**src/rtl/phy_tx_nlane.sv**
```systemverilog
// -----------------------------------------------------------------------------
// phy_tx_nlane
// Single-clock PHY transmit path. Each DATA_W-bit word is accepted through a
// valid/ready handshake and byte-striped across LANES serial lanes: lane l
// carries bytes l, l+LANES, l+2*LANES, ... Every lane is shifted out MSB-first,
// one bit per clk_32f cycle. All lanes stay in lockstep on a free-running
// 8-cycle symbol timer. When no word is pending, an idle symbol is sent.
//
// Optional feature macro:
//   PHY_TX_IDLE_COM_EN  defined -> idle symbol is K28.5 COM (raw 8'hBC)
//                       undefined -> idle symbol is 8'h00
//
// Ports:
//   clk_32f    in   bit clock, all state changes on its rising edge
//   reset      in   synchronous active-low reset
//   data_in    in   [DATA_W-1:0] word; byte 0 is the MSB byte
//   valid_in   in   data_in is valid
//   ready_out  out  word can be accepted (reset & ~buffer full)
//   data_out   out  [LANES-1:0] serial bit per lane
//   valid_out  out  registered; 1 while the shifting symbols carry word data
// -----------------------------------------------------------------------------
module phy_tx_nlane #(
    parameter int DATA_W = 32,
    parameter int LANES  = 2
) (
    input  logic              clk_32f,
    input  logic              reset,
    input  logic [DATA_W-1:0] data_in,
    input  logic              valid_in,
    output logic              ready_out,
    output logic [LANES-1:0]  data_out,
    output logic              valid_out
);

    localparam int BYTES = DATA_W / 8;
    localparam int SPL   = BYTES / LANES;
    localparam int SYM_W = (SPL > 1) ? $clog2(SPL) : 1;

`ifdef PHY_TX_IDLE_COM_EN
    localparam logic [7:0] IDLE_SYM = 8'hBC;
`else
    localparam logic [7:0] IDLE_SYM = 8'h00;
`endif

    logic [2:0]        r_bit_cnt;
    logic [SYM_W-1:0]  r_sym_idx;
    logic              r_buf_full;
    logic [DATA_W-1:0] r_buf;
    logic [7:0]        r_sreg [LANES];
    logic              r_valid_out;

    logic w_accept;
    logic w_boundary;
    logic w_last_sym;

    assign ready_out  = reset & ~r_buf_full;
    assign w_accept   = valid_in & ready_out;
    assign w_boundary = (r_bit_cnt == 3'd7);
    assign w_last_sym = (r_sym_idx == SYM_W'(SPL - 1));
    assign valid_out  = r_valid_out;

    // NOTE: sequential state uses non-blocking assignments so every register
    // samples pre-edge values, independent of statement order.
    always_ff @(posedge clk_32f) begin
        if (!reset) begin
            r_bit_cnt   <= 3'd0;
            r_sym_idx   <= '0;
            r_buf_full  <= 1'b0;
            r_valid_out <= 1'b0;
            for (int l = 0; l < LANES; l++) begin
                r_sreg[l] <= 8'h00;
            end
        end else begin
            r_bit_cnt <= r_bit_cnt + 3'd1;

            // Accept and drain are exclusive: accept needs the buffer empty,
            // drain needs it full.
            if (w_accept) begin
                r_buf_full <= 1'b1;
                r_sym_idx  <= '0;
            end else if (w_boundary && r_buf_full) begin
                if (w_last_sym) begin
                    r_buf_full <= 1'b0;
                end else begin
                    r_sym_idx <= r_sym_idx + 1'b1;
                end
            end

            if (w_boundary) begin
                r_valid_out <= r_buf_full;
            end

            // The buffer is shifted after each load, so the next symbol group
            // always sits in the top LANES bytes: lane l takes byte l of it.
            for (int l = 0; l < LANES; l++) begin
                if (w_boundary) begin
                    r_sreg[l] <= r_buf_full ? r_buf[DATA_W-1-8*l -: 8] : IDLE_SYM;
                end else begin
                    r_sreg[l] <= {r_sreg[l][6:0], 1'b0};
                end
            end
        end
    end

    // NOTE: the word buffer is data-only and has no reset; r_buf_full guards
    // every read of it, so its contents after reset are never observed.
    always_ff @(posedge clk_32f) begin
        if (w_accept) begin
            r_buf <= data_in;
        end else if (w_boundary && r_buf_full) begin
            r_buf <= r_buf << (8 * LANES);
        end
    end

    // NOTE: combinational outputs get a default before the loop so no path
    // leaves a bit unassigned and no latch is inferred.
    always_comb begin
        data_out = '0;
        for (int l = 0; l < LANES; l++) begin
            data_out[l] = r_sreg[l][7];
        end
    end

endmodule

```
**config.mk**
```make
export PLATFORM = ihp-sg13g2
export DESIGN_NAME = phy_tx_nlane
export DESIGN_NICKNAME = d
export VERILOG_FILES = /design/src/rtl/phy_tx_nlane.sv
export SDC_FILE = /design/constraint.sdc
export NUM_CORES = 1
export LEC_CHECK = 0
export BUFFER_PORTS_ARGS = -buffer_cell sg13g2_buf_4
export CORE_MARGIN = 17
export CORE_UTILIZATION = 55
export DETAILED_ROUTE_END_ITERATION = 10
export PLACE_DENSITY = 0.88
export RECOVER_POWER = 25
export SYNTH_ARGS = -nofsm -noshare
export SYNTH_HDL_FRONTEND = slang
export SYNTH_SLANG_ARGS = --single-unit
```
**constraint.sdc**
```tcl
create_clock -name clk_32f -period 1.7 [get_ports clk_32f]
set_input_delay 0.255 -clock clk_32f [delete_from_list [all_inputs] [get_ports clk_32f]]
set_output_delay 0.255 -clock clk_32f [all_outputs]
set_load 0.005 [all_outputs]
```
After elaboration in Yosys (flattened, before gate mapping):

Memories as Yosys holds them, arrays and structs flattened.
Index checks and enable logic that the tools add are counted.

* word-level logic and storage cells: 41
* memory bits (writable): 16
* register bits after elaboration: 38
* output and inout bits: 4
* memories: 1

* bitwise operators: 8
* multiplexer cells: 19
* eq/ne operators: 1
* reductions and logical operators: 5
* add/subtract/negate cells: 2

Memory list
* r_sreg: words 2, width 8, read ports 2, clocked after memory_dff 0, write ports 2, RTL line 49 `logic [7:0] r_sreg [LANES];`

Operator list (count)
* 32-bit two-way mux: 2
* 8-bit two-way mux: 6
* 1-bit two-way mux: 11
* 1-bit bitwise OR: 4
* 2-bit nonzero test: 2
* 3-bit by 1-bit adder with 3-bit output, second input constant: 1
* 3-bit equality test, second input constant: 1
* 1-bit bitwise AND: 2
* 1-bit NOT: 2
* 2-bit AND reduction: 1
* 2-bit OR reduction: 1
* 1-bit adder, second input constant: 1
* 1-bit logical AND: 1

Logic depth before layout (Yosys ltp):

Gate-level depths: netlist of the first run.

* depth in word-level cells: 6
* gate-level depth with buffers: 7
* mapped depth without buffers: 3

Worst setup path before layout of the first run:

Ideal clock, no wire load.

* kind: reg2reg
* start: reg r_buf_full
* end: reg r_buf[16]
* arrival time: 858 ps
* cell stages (with the launch flop): 7
* buffers on the path: 3
* library setup time: 122 ps
* path slack: 721 ps
* cells stage by stage: dfrbpq_1 buf_8 nand3b_1 buf_1 buf_2 mux2_1 mux2_1

* word-level cells in the longest chain between the ends: 4
* elaborated cells between the ends (all ways): 6

RTL lines
* start: declaration: RTL line 47 `logic r_buf_full;`
* start signal: assignment: RTL line 68 `r_buf_full <= 1'b0;`
* start signal: assignment: RTL line 79 `r_buf_full <= 1'b1;`
* start signal: assignment: RTL line 83 `r_buf_full <= 1'b0;`
* 1-bit NOT: RTL line 56 `assign ready_out = reset & ~r_buf_full;`
* 1-bit bitwise AND: RTL line 56
* 1-bit bitwise AND: RTL line 57 `assign w_accept = valid_in & ready_out;`
* 32-bit two-way mux or 2-bit nonzero test (tied branches)
* end signal: assignment: RTL line 109 `r_buf <= data_in;`
* end signal: assignment: RTL line 111 `r_buf <= r_buf << (8 * LANES);`
* end: declaration: RTL line 48 `logic [DATA_W-1:0] r_buf;`

Several ways; a longest one is shown, not always the timed one.
A chain may end at the register's enable or synchronous reset.

Final worst setup path of the first run:

* start: reg r_bit_cnt[0]
* end: reg r_buf[19]

* word-level cells in the longest chain between the ends: 3

RTL lines
* start: declaration: RTL line 45 `logic [2:0] r_bit_cnt;`
* start signal: assignment: RTL line 74 `r_bit_cnt <= r_bit_cnt + 3'd1;`
* 3-bit equality test: RTL line 58 `assign w_boundary = (r_bit_cnt == 3'd7);`
* 1-bit logical AND: RTL line 110 `end else if (w_boundary && r_buf_full) begin`
* 2-bit nonzero test (no source line)

No other way between the ends.

==> results by stage, run 1 <==
Outcome:
- The run finished with clean final reports.

Synth:
- The most frequent cell after synthesis is sg13g2_dfrbpq_1.
- The mux cell area share after synthesis is 0.1337.
- The compound-cell area share of the yosys netlist is 0.07020.
- The dominant combinational cell family by area after synthesis is multiplexers.
- Of the total synthesized cell area, the portion taken by AND, OR, NAND and NOR gates is 0.1015.
- The share of synthesized area in the top cell type comes to 0.6093.
- Of the total synthesized cell area, the portion taken by XOR and XNOR cells is 0.006686.
- The count of mapped cells out of synthesis is 218.
- The share of the Yosys chip area taken by registers is 0.6093.
- In the synthesized netlist the dominant register cell turns out to be sg13g2_dfrbpq_1.
- After synthesis, the most frequently instantiated cells are sg13g2_dfrbpq_1, sg13g2_nand3_1, sg13g2_mux2_1, sg13g2_inv_1, sg13g2_o21ai_1.
- Ranked by total cell area, the synthesized netlist is headed by sg13g2_dfrbpq_1, sg13g2_mux2_1, sg13g2_nand3_1.
- The flop and latch count out of synthesis is 54.
- The netlist area before placement is 0.004342 mm2.
- The warning count from the yosys run is 1.
- After synthesis, the netlist uses 20 different library cells.
- The post-synthesis cell type with the largest combined area is sg13g2_dfrbpq_1.
- The synthesized area per cell is 19.92 um2.

Clock tree:
- The source-to-sink clock delay at the later pin of the worst-skew pair is 0.23 ns.
- Hold repair after CTS inserted 0 buffers.
- The buffer type at the clock tree root is sg13g2_buf_4.
- The CTS H-tree depth is 3.
- The post-CTS resize count is 0.
- No sink is reached through more buffers than the 2 on the longest clock path.
- The number of setup buffers added after CTS is 0.
- TritonCTS created 9 clock buffers.
- TritonCTS built the clock tree.
- The clock drives 54 sinks.
- The clock-pin slew on the worst setup and hold paths is 0.05 ns.

Detailed routing:
- The number of DRC violations after detailed routing is 0.
- The wire length per cell is 20.14 um.
- The number of search-and-repair iterations in the first detailed-routing pass is 4.
- The number of antenna-violating nets in the routed design is 0.
- In this run, the number of DRC markers left after iteration 0 of detailed routing was 86.
- The via density per instance is 4.904.
- The total length of routed wires is 6484 um.
- For this block, the via count after detailed routing is 1579.

Die:
- The number of placement rows is 23.
- The die height is 122.9 um.
- The initial utilization of the core area, before any placement, comes to 0.5655.
- The count of boundary I/O pins is 39.
- The die is 122.9 um wide.
- The total die area is 0.01509 mm2.
- In this run the standard cell core region covers 0.007679 mm2.
- The flow inserted 0 tap cells.

Timing:
- Based on the critical path, the design can be clocked at up to 761.7 MHz.
- The minimum clock period is 1.313 ns.
- The number of max-fanout violations in the final report was 0.
- Clock skew on the completed layout was measured at 0.004439 ns.
- The final-layout setup total negative slack is 0 ns.
- The worst max-slew margin expressed relative to the limit is 0.8761.
- The worst-margin pin slew is 0.3107 ns.
- The final-report max-slew violation count came to 0.
- Of the available clock period, the critical path in the final layout requires 0.7723.
- The count of endpoints failing hold in the final timing report is 0.
- Setup violations remaining at the end of the flow were counted as 0.
- Setup repair after global routing left no endpoint under its margin.

GRT:
- The global-route layer with the greatest usage is Metal2.
- For this run, global-route usage on Metal2 was measured as 0.1634.
- The number of global-route vias before repair is 1741.
- The number of antenna violations at the first check in global routing is 0.
- The first-pass GRT wire length is 10370 um.
- Entering global routing, the biggest net connects 9 pins.
- For this run the aggregate overflow at the end of global routing stands at 0.
- The routing usage on Metal4 is 0.
- The Metal3 usage in global routing is 0.09355.
- For this run, the total global-route usage over all layers was measured as 0.06193.

Critical path:
- By startpoint and endpoint, the worst setup path is classified as reg2reg.
- The most critical setup path has its startpoint at r_bit_cnt[0].
- For the worst setup path, the data required time is 1.82 ns.
- The kind of end point of the critical path is a register.
- The type of element launching the critical path is a register.
- Along the worst path, the maximum fanout reaches 8.
- The worst setup slack for register-to-register paths is 0.39 ns.
- The worst register-to-register path has a depth of 5.
- The startpoint of the worst register-to-register path is r_bit_cnt[0].
- In this run the critical register-to-register path is captured at r_buf[19].
- The worst endpoint data arrival time is 1.43 ns.

Power and ir drop:
- The leakage power summed over all cells is 0.1765 uW.
- Across the VDD grid, the largest voltage drop is 1.803 mV.
- The power density normalized to cell area is 501.9 mW/mm2.

Place:
- The congestion estimate from routability-driven global placement came to 0.4916.
- The placement-stage cell area is 0.005238 mm2.
- The sum of net half-perimeters after detailed placement is 5098 um.
- The count of buffers added on input and output ports is 38.

Layout:
- The end-of-flow core utilization is 0.6997.
- The final standard cell area without fillers is 0.005372 mm2.
- The fraction of final layout cells with drive strength greater than 1 is 0.1366.
- The signed area change from the synthesized netlist to the final layout is 23.74%.
- The repair_antennas step left the layout with diodes totalling 0.
- For this run, the post-layout net count is 357.

Worst hold path:
- For hold timing, the worst endpoint is r_buf[9].
- The worst hold path belongs to the class in2reg.
- Along the worst hold path, the cell count comes to 3.
- In this run the most critical hold path is launched from data_in[9].

Flow run:
- The max capacitance violation total is 0.
-- area by class of cell --
| cell class | instances | area (um2) |
|---|---|---|
| clock buffer | 9 | 130.6 |
| tie | 54 | 391.9 |
| clock inverter | 2 | 10.89 |
| fill | 353 | 2306 |
| sequential | 54 | 2645 |
| timing repair buffer | 56 | 675.0 |
| inverter | 30 | 163.3 |
| multi-input combinational | 117 | 1355 |
-- cell families (layout without fill, tap and decap cells) --
kind of cell,Yosys count,in the layout
other cells,1,54
simple gates,50,50
flops,54,54
mux,32,32
xor+xnor,2,2
compound gates,33,33
buf+inv,46,97
-- flip-flops by register name, indices dropped and copies added, names as in the netlist --
| register | cells |
|---|---|
| valid_out | 1 |
| r_bit_cnt | 3 |
| r_sreg | 16 |
| r_buf_full | 1 |
| r_buf | 32 |
| r_sym_idx | 1 |
-- layout by cell type, fill, tap and decap left out --
| cell type | n |
|---|---|
| sg13g2_a21oi_1 | 5 |
| sg13g2_a221oi_1 | 1 |
| sg13g2_and3_1 | 1 |
| sg13g2_buf_1 | 19 |
| sg13g2_buf_4 | 43 |
| sg13g2_dfrbpq_1 | 54 |
| sg13g2_dlygate4sd2_1 | 3 |
| sg13g2_inv_1 | 32 |
| sg13g2_mux2_1 | 32 |
| sg13g2_nand2_1 | 6 |
| sg13g2_nand2_2 | 1 |
| sg13g2_nand3_1 | 33 |
| sg13g2_nand3b_1 | 1 |
| sg13g2_nand4_1 | 1 |
| sg13g2_nor2_1 | 7 |
| sg13g2_o21ai_1 | 27 |
| sg13g2_tiehi | 54 |
| sg13g2_xnor2_1 | 1 |
| sg13g2_xor2_1 | 1 |
-- worst max-delay path, cell delays in order, from the launching register on --
cell             delay (ns)
sg13g2_dfrbpq_1        0.24
sg13g2_nand4_1         0.31
sg13g2_buf_1           0.21
sg13g2_buf_1           0.18
sg13g2_mux2_1          0.15
sg13g2_mux2_1          0.11
-- per-layer routing --
layer   routed length, um  part of all wire
Metal2               3799              0.59
Metal3               2661              0.41
Metal4                 23            0.0035
Metal5                  0                 0
-- through the flow --
stage	std cells	setup slack, ns	total power (uW)	hold slack (ns)
6_report	322	0.3871	2697	0.1902
5_1_grt	322	0.2850	2796	0.1731
4_1_cts	322	0.3821	2716	0.1848
3_5_place_dp	311	0.3747	2263	0.2711
3_3_place_gp	311	0.4365	2246	0.2596
2_1_floorplan	271	0.7205	2170	0.2502
-- power breakdown --
part           switching [uW]  internal [uW]
sequential               61.8           1930
combinational             101            151
clock                     258            199
total                     420           2280
-- worst max path at each step --
stage / end / slack [ns] / cells after the start
2_1_floorplan: r_buf[16] / 0.72 / 6
3_3_place_gp: r_buf[31] / 0.44 / 6
3_5_place_dp: r_buf[28] / 0.37 / 6
4_1_cts: r_buf[23] / 0.38 / 5
5_1_grt: r_buf[18] / 0.28 / 4
6_report: r_buf[19] / 0.39 / 5
No activity file was read; power rests on OpenSTA's default activity.
==> run 2: changes to the inputs <==
Settings changed: ABC_AREA set to 1, CORE_UTILIZATION 55 to 51, PLACE_DENSITY 0.88 to 0.86.
Clock period 1.7 ns to 1.2 ns, I/O delays scaled along.
==> results by stage, run 2 <==
Power and ir drop:
- The leakage power summed over all cells is 0.2081 uW.
- Total power for the finished layout comes to 3864 uW.
- The power density normalized to cell area is 699.1 mW/mm2.
- The worst-case IR drop observed on VDD is 7.375 mV.

Timing:
- Hold timing on the final database bottoms out at a slack of 0.1032 ns.
- The number of max-fanout violations in the final report is 0.
- Setup repair after global routing left no endpoint under its margin.
- The final worst clock skew is 0.004106 ns.
- The minimum clock period is 1.057 ns.
- The final number of setup-violating endpoints is 0.
- The final-report max-slew violation count is 0.
- The count of endpoints failing hold in the final timing report came to 0.
- The final-layout setup total negative slack is 0 ns.
- The share of the clock period used by the worst path is 0.8811.
- At the pin with the least slew margin, the transition time is 0.1838 ns.
- The worst max-slew margin expressed relative to the limit is 0.9267.
- The maximum frequency from static timing analysis is 945.8 MHz.
- The setup slack after layout is 0.1427 ns.

GRT:
- The total global routing track utilization is 0.06693.
- The pin count of the biggest net entering global routing is 9.
- The total overflow left after global routing is 0.
- The number of antenna violations at the first check in global routing is 0.
- The first global-routing pass estimated 11820 um of wire.
- The number of global-route vias before repair is 2062.

Critical path:
- The maximum fanout encountered on the critical timing path is 8.
- The kind of cell adding the most delay to the critical path is buffers and inverters.
- The most common cell type on the critical path is sg13g2_nand2_1.
- STA classifies the critical path endpoint as a register.
- Walking the worst path, the cells encountered are inv_1 -> nand3_1 -> buf_1 -> buf_1 -> nand2_1 -> nand2_1 -> nand2_1 -> nand2_1.
- The largest individual stage delay along the critical path comes from the cell sg13g2_dfrbpq_1.
- At the worst endpoint, the arrival time is 1.18 ns.
- For this run, the slowest stage of the critical path takes 0.25 ns.
- The type of the setup path with the least slack is reg2reg.
- The startpoint identified for the worst register-to-register timing path is r_buf_full.
- The start point of the critical path is r_buf_full.
- The required time of the critical path is 1.32 ns.
- The total buffers and inverters traversed by the critical path is 3.
- The type of element launching the critical path is a register.

Die:
- The core area is 0.008448 mm2.
- The die height is 127.4 um.
- The x dimension of the die is 127.4 um.
- The starting utilization of the core area is 0.5266.
- In this run the count of I/O pins placed on the die edge is 39.
- For this floorplan the total number of well-tap instances is 0.
- The total die area is 0.01623 mm2.
- The number of placement rows is 24.

Detailed routing:
- The routed layout has 1953 vias.
- The total length of routed wires is 7091 um.
- Once detail routing completed, the nets flagged for antenna violations numbered 0.
- In the routed design, unresolved DRC markers number 0.
- The detailed router finished its first iteration with 94 violations.
- The via density per instance is 4.944.
- The wire length per cell is 17.95 um.
- The number of search-and-repair iterations in the first detailed-routing pass is 4.

Synth:
- Of the synthesized area, sequential elements account for 0.5946.
- By area, the combinational part of the netlist is dominated by simple AND/OR/NAND/NOR gates.
- The post-synthesis cell type with the largest combined area is sg13g2_dfrbpq_1.
- In the synthesized netlist the dominant register cell turns out to be sg13g2_dfrbpq_1.
- By area the synthesized netlist is led by sg13g2_dfrbpq_1, sg13g2_nand2_1, sg13g2_nand3_1.
- The synthesized area per cell is 15.56 um2.
- The netlist area before placement is 0.004449 mm2.
- The warning count from the yosys run is 1.
- The area fraction in and, or, nand and nor cells after synthesis is 0.3352.
- The most frequent cell after synthesis is sg13g2_nand2_1.
- The mux cell area share after synthesis is 0.
- The synthesized netlist contains 19 unique library cells.
- After technology mapping, the gate count stands at 286.
- Counting instances in the post-synthesis netlist gives the leading cell types as sg13g2_nand2_1, sg13g2_dfrbpq_1, sg13g2_nand3_1, sg13g2_inv_1, sg13g2_o21ai_1.
- The parity-gate share of the synthesized area counting xor and xnor cells is 0.
- The flop and latch count out of synthesis is 54.
- The share of synthesized area in the top cell type comes to 0.5946.
- The compound-cell area share of the yosys netlist is 0.02243.

Layout:
- The number of antenna cells inserted is 0.
- Counting flops per register, the top entry is r_buf.
- Leaving out fill and tap cells, the most frequent cell in the layout is sg13g2_nand2_1.
- The largest registers in the layout are r_buf: 32 flops, r_sreg: 16 flops, r_bit_cnt: 3 flops.
- In the final design database the tool counted 430 nets.
- The final standard cell area without fillers is 0.005527 mm2.
- In the layout the commonest cells are sg13g2_nand2_1, sg13g2_dfrbpq_1, sg13g2_tiehi.
- The area growth from synthesis to layout is 24.23%.
- The number of flip-flops under the largest register name is 32.
- Of the cells placed in the final design, the portion with a size suffix greater than 1 is 0.1291.

Place:
- At the end of routability-driven placement, the weighted congestion stood at 0.4977.
- The worst slack at placement is 0.09724 ns.
- Buffers placed on the I/O ports in this run total 38.
- The placement-stage cell area is 0.005376 mm2.
- The sum of net half-perimeters after detailed placement is 5593 um.

Clock tree:
- The source-to-sink clock delay at the later pin of the worst-skew pair is 0.24 ns.
- The longest clock path from root to sink contains 2 buffers.
- The clock net sink count is 54.
- TritonCTS built the clock tree.
- The buffer type at the clock tree root is sg13g2_buf_4.
- In this run the number of H-tree levels came out at 3.
- Counting the buffers created by CTS gives 9.
- The clock-pin slew on the worst setup and hold paths is 0.05 ns.

Worst hold path:
- The startpoint of the lowest-slack hold path is data_in[4].
- The class of the tightest hold or removal check is in2reg.

Outcome:
- The flow ran to the end, and the final reports show no timing, DRC or antenna violations.

Flow run:
- The max capacitance violation total is 0.
## run 2: cell types whose count changed in the layout (fill, tap and decap cells not counted), moves of 2 or more
cell	change
sg13g2_inv_1	-22
sg13g2_mux2_1	-32
sg13g2_nand2_1	+162
sg13g2_nand3_1	-16
sg13g2_nor2_1	-5
sg13g2_nor2_2	+3
sg13g2_nor2b_1	+2
sg13g2_o21ai_1	-21
## run 2: cells by family after synthesis
kind of cell,Yosys count
DFF,54
AOI/OAI and AO/OA,11
buffers and inverters,23
other,1
and+or+nand+nor,197
## run 2: layout make-up
| cell class | instances | area (um2) |
|---|---|---|
| fillers | 443 | 2921 |
| flip-flops and latches | 54 | 2645 |
| multi-input cells | 208 | 1591 |
| repair buffers | 59 | 705.8 |
| tie cells | 54 | 391.9 |
| clock buffers | 9 | 130.6 |
| inverters | 9 | 50.80 |
| clock inverters | 2 | 10.89 |
## run 2: worst min-delay path, delay by kind of cell
kind                   cells  cell delay [ns]
buffers and inverters      1             0.06
AND/OR/NAND/NOR            2             0.07
## run 2: where the power goes
group | internal (uW) | switching, uW
Combinational | 181 | 194
Sequential | 2750 | 90.6
Clock | 281 | 363
Total | 3220 | 648
## run 2: stage by stage
| stage | util | cells |
|---|---|---|
| 6_report | 0.6542 | 395 |
| 5_1_grt | 0.6542 | 395 |
| 4_1_cts | 0.6531 | 394 |
| 3_5_place_dp | 0.6364 | 383 |
| 3_3_place_gp | 0.6364 | 383 |
| 2_1_floorplan | - | 339 |
## run 2: what timing repair did
item / in CTS / in global routing
endpoints found under the hold margin: 0 / 0
setup endpoints to repair: 0 / 15
setup buffers: 0 / 1
hold buffers: 0 / 0
resized for setup: 0 / 2
## run 2: worst paths after layout
path | end | slack [ns] | cells past startpoint
setup / recovery | r_buf[20] | 0.14 | 8
hold / removal | r_buf[4] | 0.10 | 3
setup reg to reg | r_buf[20] | 0.14 | 8
hold reg to reg | r_sreg[0][6] | 0.28 | 2
## run 2: metal layers
layer,share of wire,routed length [um],up-vias,track usage
Metal5,0,0,-,0
Metal4,0.015,106,0,0
Metal3,0.42,2963,31,0.1037
Metal2,0.57,4021,834,0.1719
Metal1,-,-,1088,-
==> run 3: changes to the inputs <==
Settings changed: CELL_PAD_IN_SITES_DETAIL_PLACEMENT set to 0, CELL_PAD_IN_SITES_GLOBAL_PLACEMENT set to 1, CORE_UTILIZATION 51 to 40, PLACE_DENSITY 0.86 to 0.85.
==> results by stage, run 3 (synthesized netlist as in run 2, its figures left out) <==
Die:
- For this configuration, the core starts out at a cell density of 0.4147.
- The total die area is 0.01945 mm2.
- For this floorplan the total number of well-tap instances is 0.
- The x dimension of the die is 139.5 um.
- The core area is 0.01073 mm2.
- The count of boundary I/O pins is 39.
- In this run the vertical extent of the chip is 139.5 um.
- The number of placement rows is 27.

Power and ir drop:
- Dividing total power by cell area gives a power density of 697.8 mW/mm2.
- The share of power burned in registers is 0.735.
- The maximum vdd ir drop is 23.69 mV.
- The leakage power summed over all cells is 0.3478 uW.
- Summing internal, switching and leakage power gives 3861 uW.
- Of the total power, the share spent switching nets is 0.1665.
- The relative contribution of combinational cells to total power is 0.097.
- The internal power consumption is 3218 uW.
- The power dissipated by switching net loads is 642.9 uW.
- The share of total power dissipated in the clock network is 0.168.

Detailed routing:
- The pre-antenna-repair detailed-routing pass consisted of 5 iterations.
- The routed length on Metal2 is 3809 um.
- The top layer reached by signal wires is Metal4.
- The Metal3 layer wire length in the routed design is 3116 um.
- Across all layers, the routed design uses 1896 vias.
- The wire length per cell is 17.74 um.
- Using the TritonRoute via totals, the vias-per-cell ratio works out to 4.800.
- After the first detailed-routing iteration, the DRC count stood at 98.
- Wires add up to 7008 um.
- The Metal4 wire length is 83 um.
- The count of nets left with antenna violations once routing finished came out at 0.
- The number of DRC violations after detailed routing is 0.

Critical path:
- The maximum fanout encountered on the critical timing path is 7.
- At the worst endpoint, the arrival time is 0.89 ns.
- The type of the setup path with the least slack is reg2out.
- The required time of the critical path is 1.02 ns.
- STA classifies the critical path startpoint as a register.
- The kind of end point of the critical path is an output port.

Clock tree:
- The clock net sink count is 54.
- Counting the buffers created by CTS gives 9.
- Clock-pin slew was measured on the worst setup and hold paths at 0.05 ns.
- The total of hold buffers inserted after clock tree synthesis is 0.
- The clock reaches the later pin of the worst-skew pair after 0.24 ns.
- The clock passes through at most 2 buffers.
- The cell sitting at the root of the clock tree is a sg13g2_buf_4.
- The CTS H-tree depth is 3.
- TritonCTS built the clock tree.

Timing:
- At the pin with the least slew margin, the transition time is 0.2160 ns.
- Clock skew on the completed layout was measured at 0.005835 ns.
- The count of endpoints failing hold in the final timing report is 0.
- The minimum clock period is 1.073 ns.
- In this run the tightest slew margin relative to its limit is 0.9139.
- The final-report max-slew violation count is 0.
- The final number of setup-violating endpoints is 0.
- The number of max-fanout violations in the final report is 0.
- Setup repair after global routing left no endpoint under its margin.
- Based on the critical path, the design can be clocked at up to 932.1 MHz.
- Dividing the final minimum period by the clock period gives 0.8940.
- The final-layout setup total negative slack is 0 ns.

Layout:
- The largest registers in the layout are r_buf: 32 flops, r_sreg: 16 flops, r_bit_cnt: 3 flops.
- The signed area change from the synthesized netlist to the final layout is 24.39%.
- The fill cell total of the finished layout is 635.
- The library cells used most frequently in the layout, excluding fill and tap cells, are sg13g2_nand2_1, sg13g2_dfrbpq_1, sg13g2_tiehi.
- The register with the most flip-flops in the layout has 32 of them.
- The most frequent standard cell in the layout excluding fill and tap cells is sg13g2_nand2_1.
- The fraction of final layout cells with drive strength greater than 1 is 0.1418.
- 0 antenna diodes ended up in the layout.
- At the end of the flow, the number of nets in the layout was 430.
- Counting flops per register, the top entry is r_buf.

GRT:
- The number of global-route vias before repair is 2047.
- The total overflow left after global routing is 0.
- Entering global routing, the biggest net connects 9 pins.
- The first-pass GRT wire length is 11480 um.
- Across every metal layer, demand over resource in global routing totals 0.05394.
- The number of antenna violations at the first check in global routing was 0.

Worst hold path:
- The class of the tightest hold or removal check is in2reg.

Place:
- The global placement routability congestion is 0.5050.
- The quantity of I/O buffers inserted on ports is 38.
- The sum of net half-perimeters after detailed placement is 5685 um.

Outcome:
- The run finished with clean final reports.

Flow run:
- The max capacitance violation total is 0.
-- run 3: changes by cell type in the layout (fill, tap and decap cells not counted), sizes merged --
cell         previous run  this run
dlygate4sd1             1         0
buf                    64        65
-- run 3: worst paths after layout --
check / start / endpoint / slack (ns) / cells after the start
worst min register to register: r_sreg[1][0] / r_sreg[1][1] / 0.28 / 2
worst min-delay path: data_in[13] / r_buf[13] / 0.10 / 3
worst max-delay path: r_buf_full / ready_out / 0.13 / 3
worst max register to register: r_bit_cnt[0] / r_buf[28] / 0.16 / 7
-- run 3: timing repair --
item,4_1_cts,5_1_grt
setup buffers,0,0
setup endpoints to repair,0,14
endpoints found under the hold margin,0,0
resized for setup,0,2
-- run 3: worst max-delay path: stages (launching register included) --
cell             delay (ns)
sg13g2_dfrbpq_1        0.23
sg13g2_nor2_2          0.18
sg13g2_buf_2           0.15
sg13g2_buf_4           0.10
-- run 3: cell type report --
cell class,count,area (um2),area share
multi-input combinational,208,1591,0.2875
timing repair buffer,59,713.1,0.1289
clock buffer,9,130.6,0.02361
clock inverter,2,10.89,0.001967
tie,54,391.9,0.07082
inverter,9,50.80,0.009180
sequential,54,2645,0.4780
-- run 3: power by group through the flow --
| stage | clock [uW] | combinational (uW) | sequential (uW) |
|---|---|---|---|
| after floorplan | 0 | 254 | 2840 |
| after global placement | 0 | 366 | 2870 |
| after detailed placement | 0 | 373 | 2870 |
| after CTS | 682 | 375 | 2840 |
| after global routing | 742 | 432 | 2860 |
| final | 649 | 374 | 2840 |
-- run 3: per-layer routing --
metal | global-route usage | vias to the layer above
Metal1 | - | 1086
Metal2 | 0.1327 | 796
Metal3 | 0.08814 | 14
Metal4 | 0 | 0
Metal5 | 0 | -
-- run 3: metrics by stage --
| stage | instance area [um2] | utilization | setup slack, ns | std cells | hold slack (ns) |
|---|---|---|---|---|---|
| 5_1_grt | 5534 | 0.5158 | 0.03554 | 395 | 0.06736 |
| 3_5_place_dp | 5391 | 0.5025 | 0.08379 | 384 | 0.2697 |
| 4_1_cts | 5532 | 0.5156 | 0.06689 | 395 | 0.08987 |
| 2_1_floorplan | 4834 | - | 0.3345 | 339 | 0.2565 |
| 3_3_place_gp | 5391 | 0.5025 | 0.09640 | 384 | 0.2601 |
| 6_report | 5534 | 0.5158 | 0.1272 | 395 | 0.1031 |
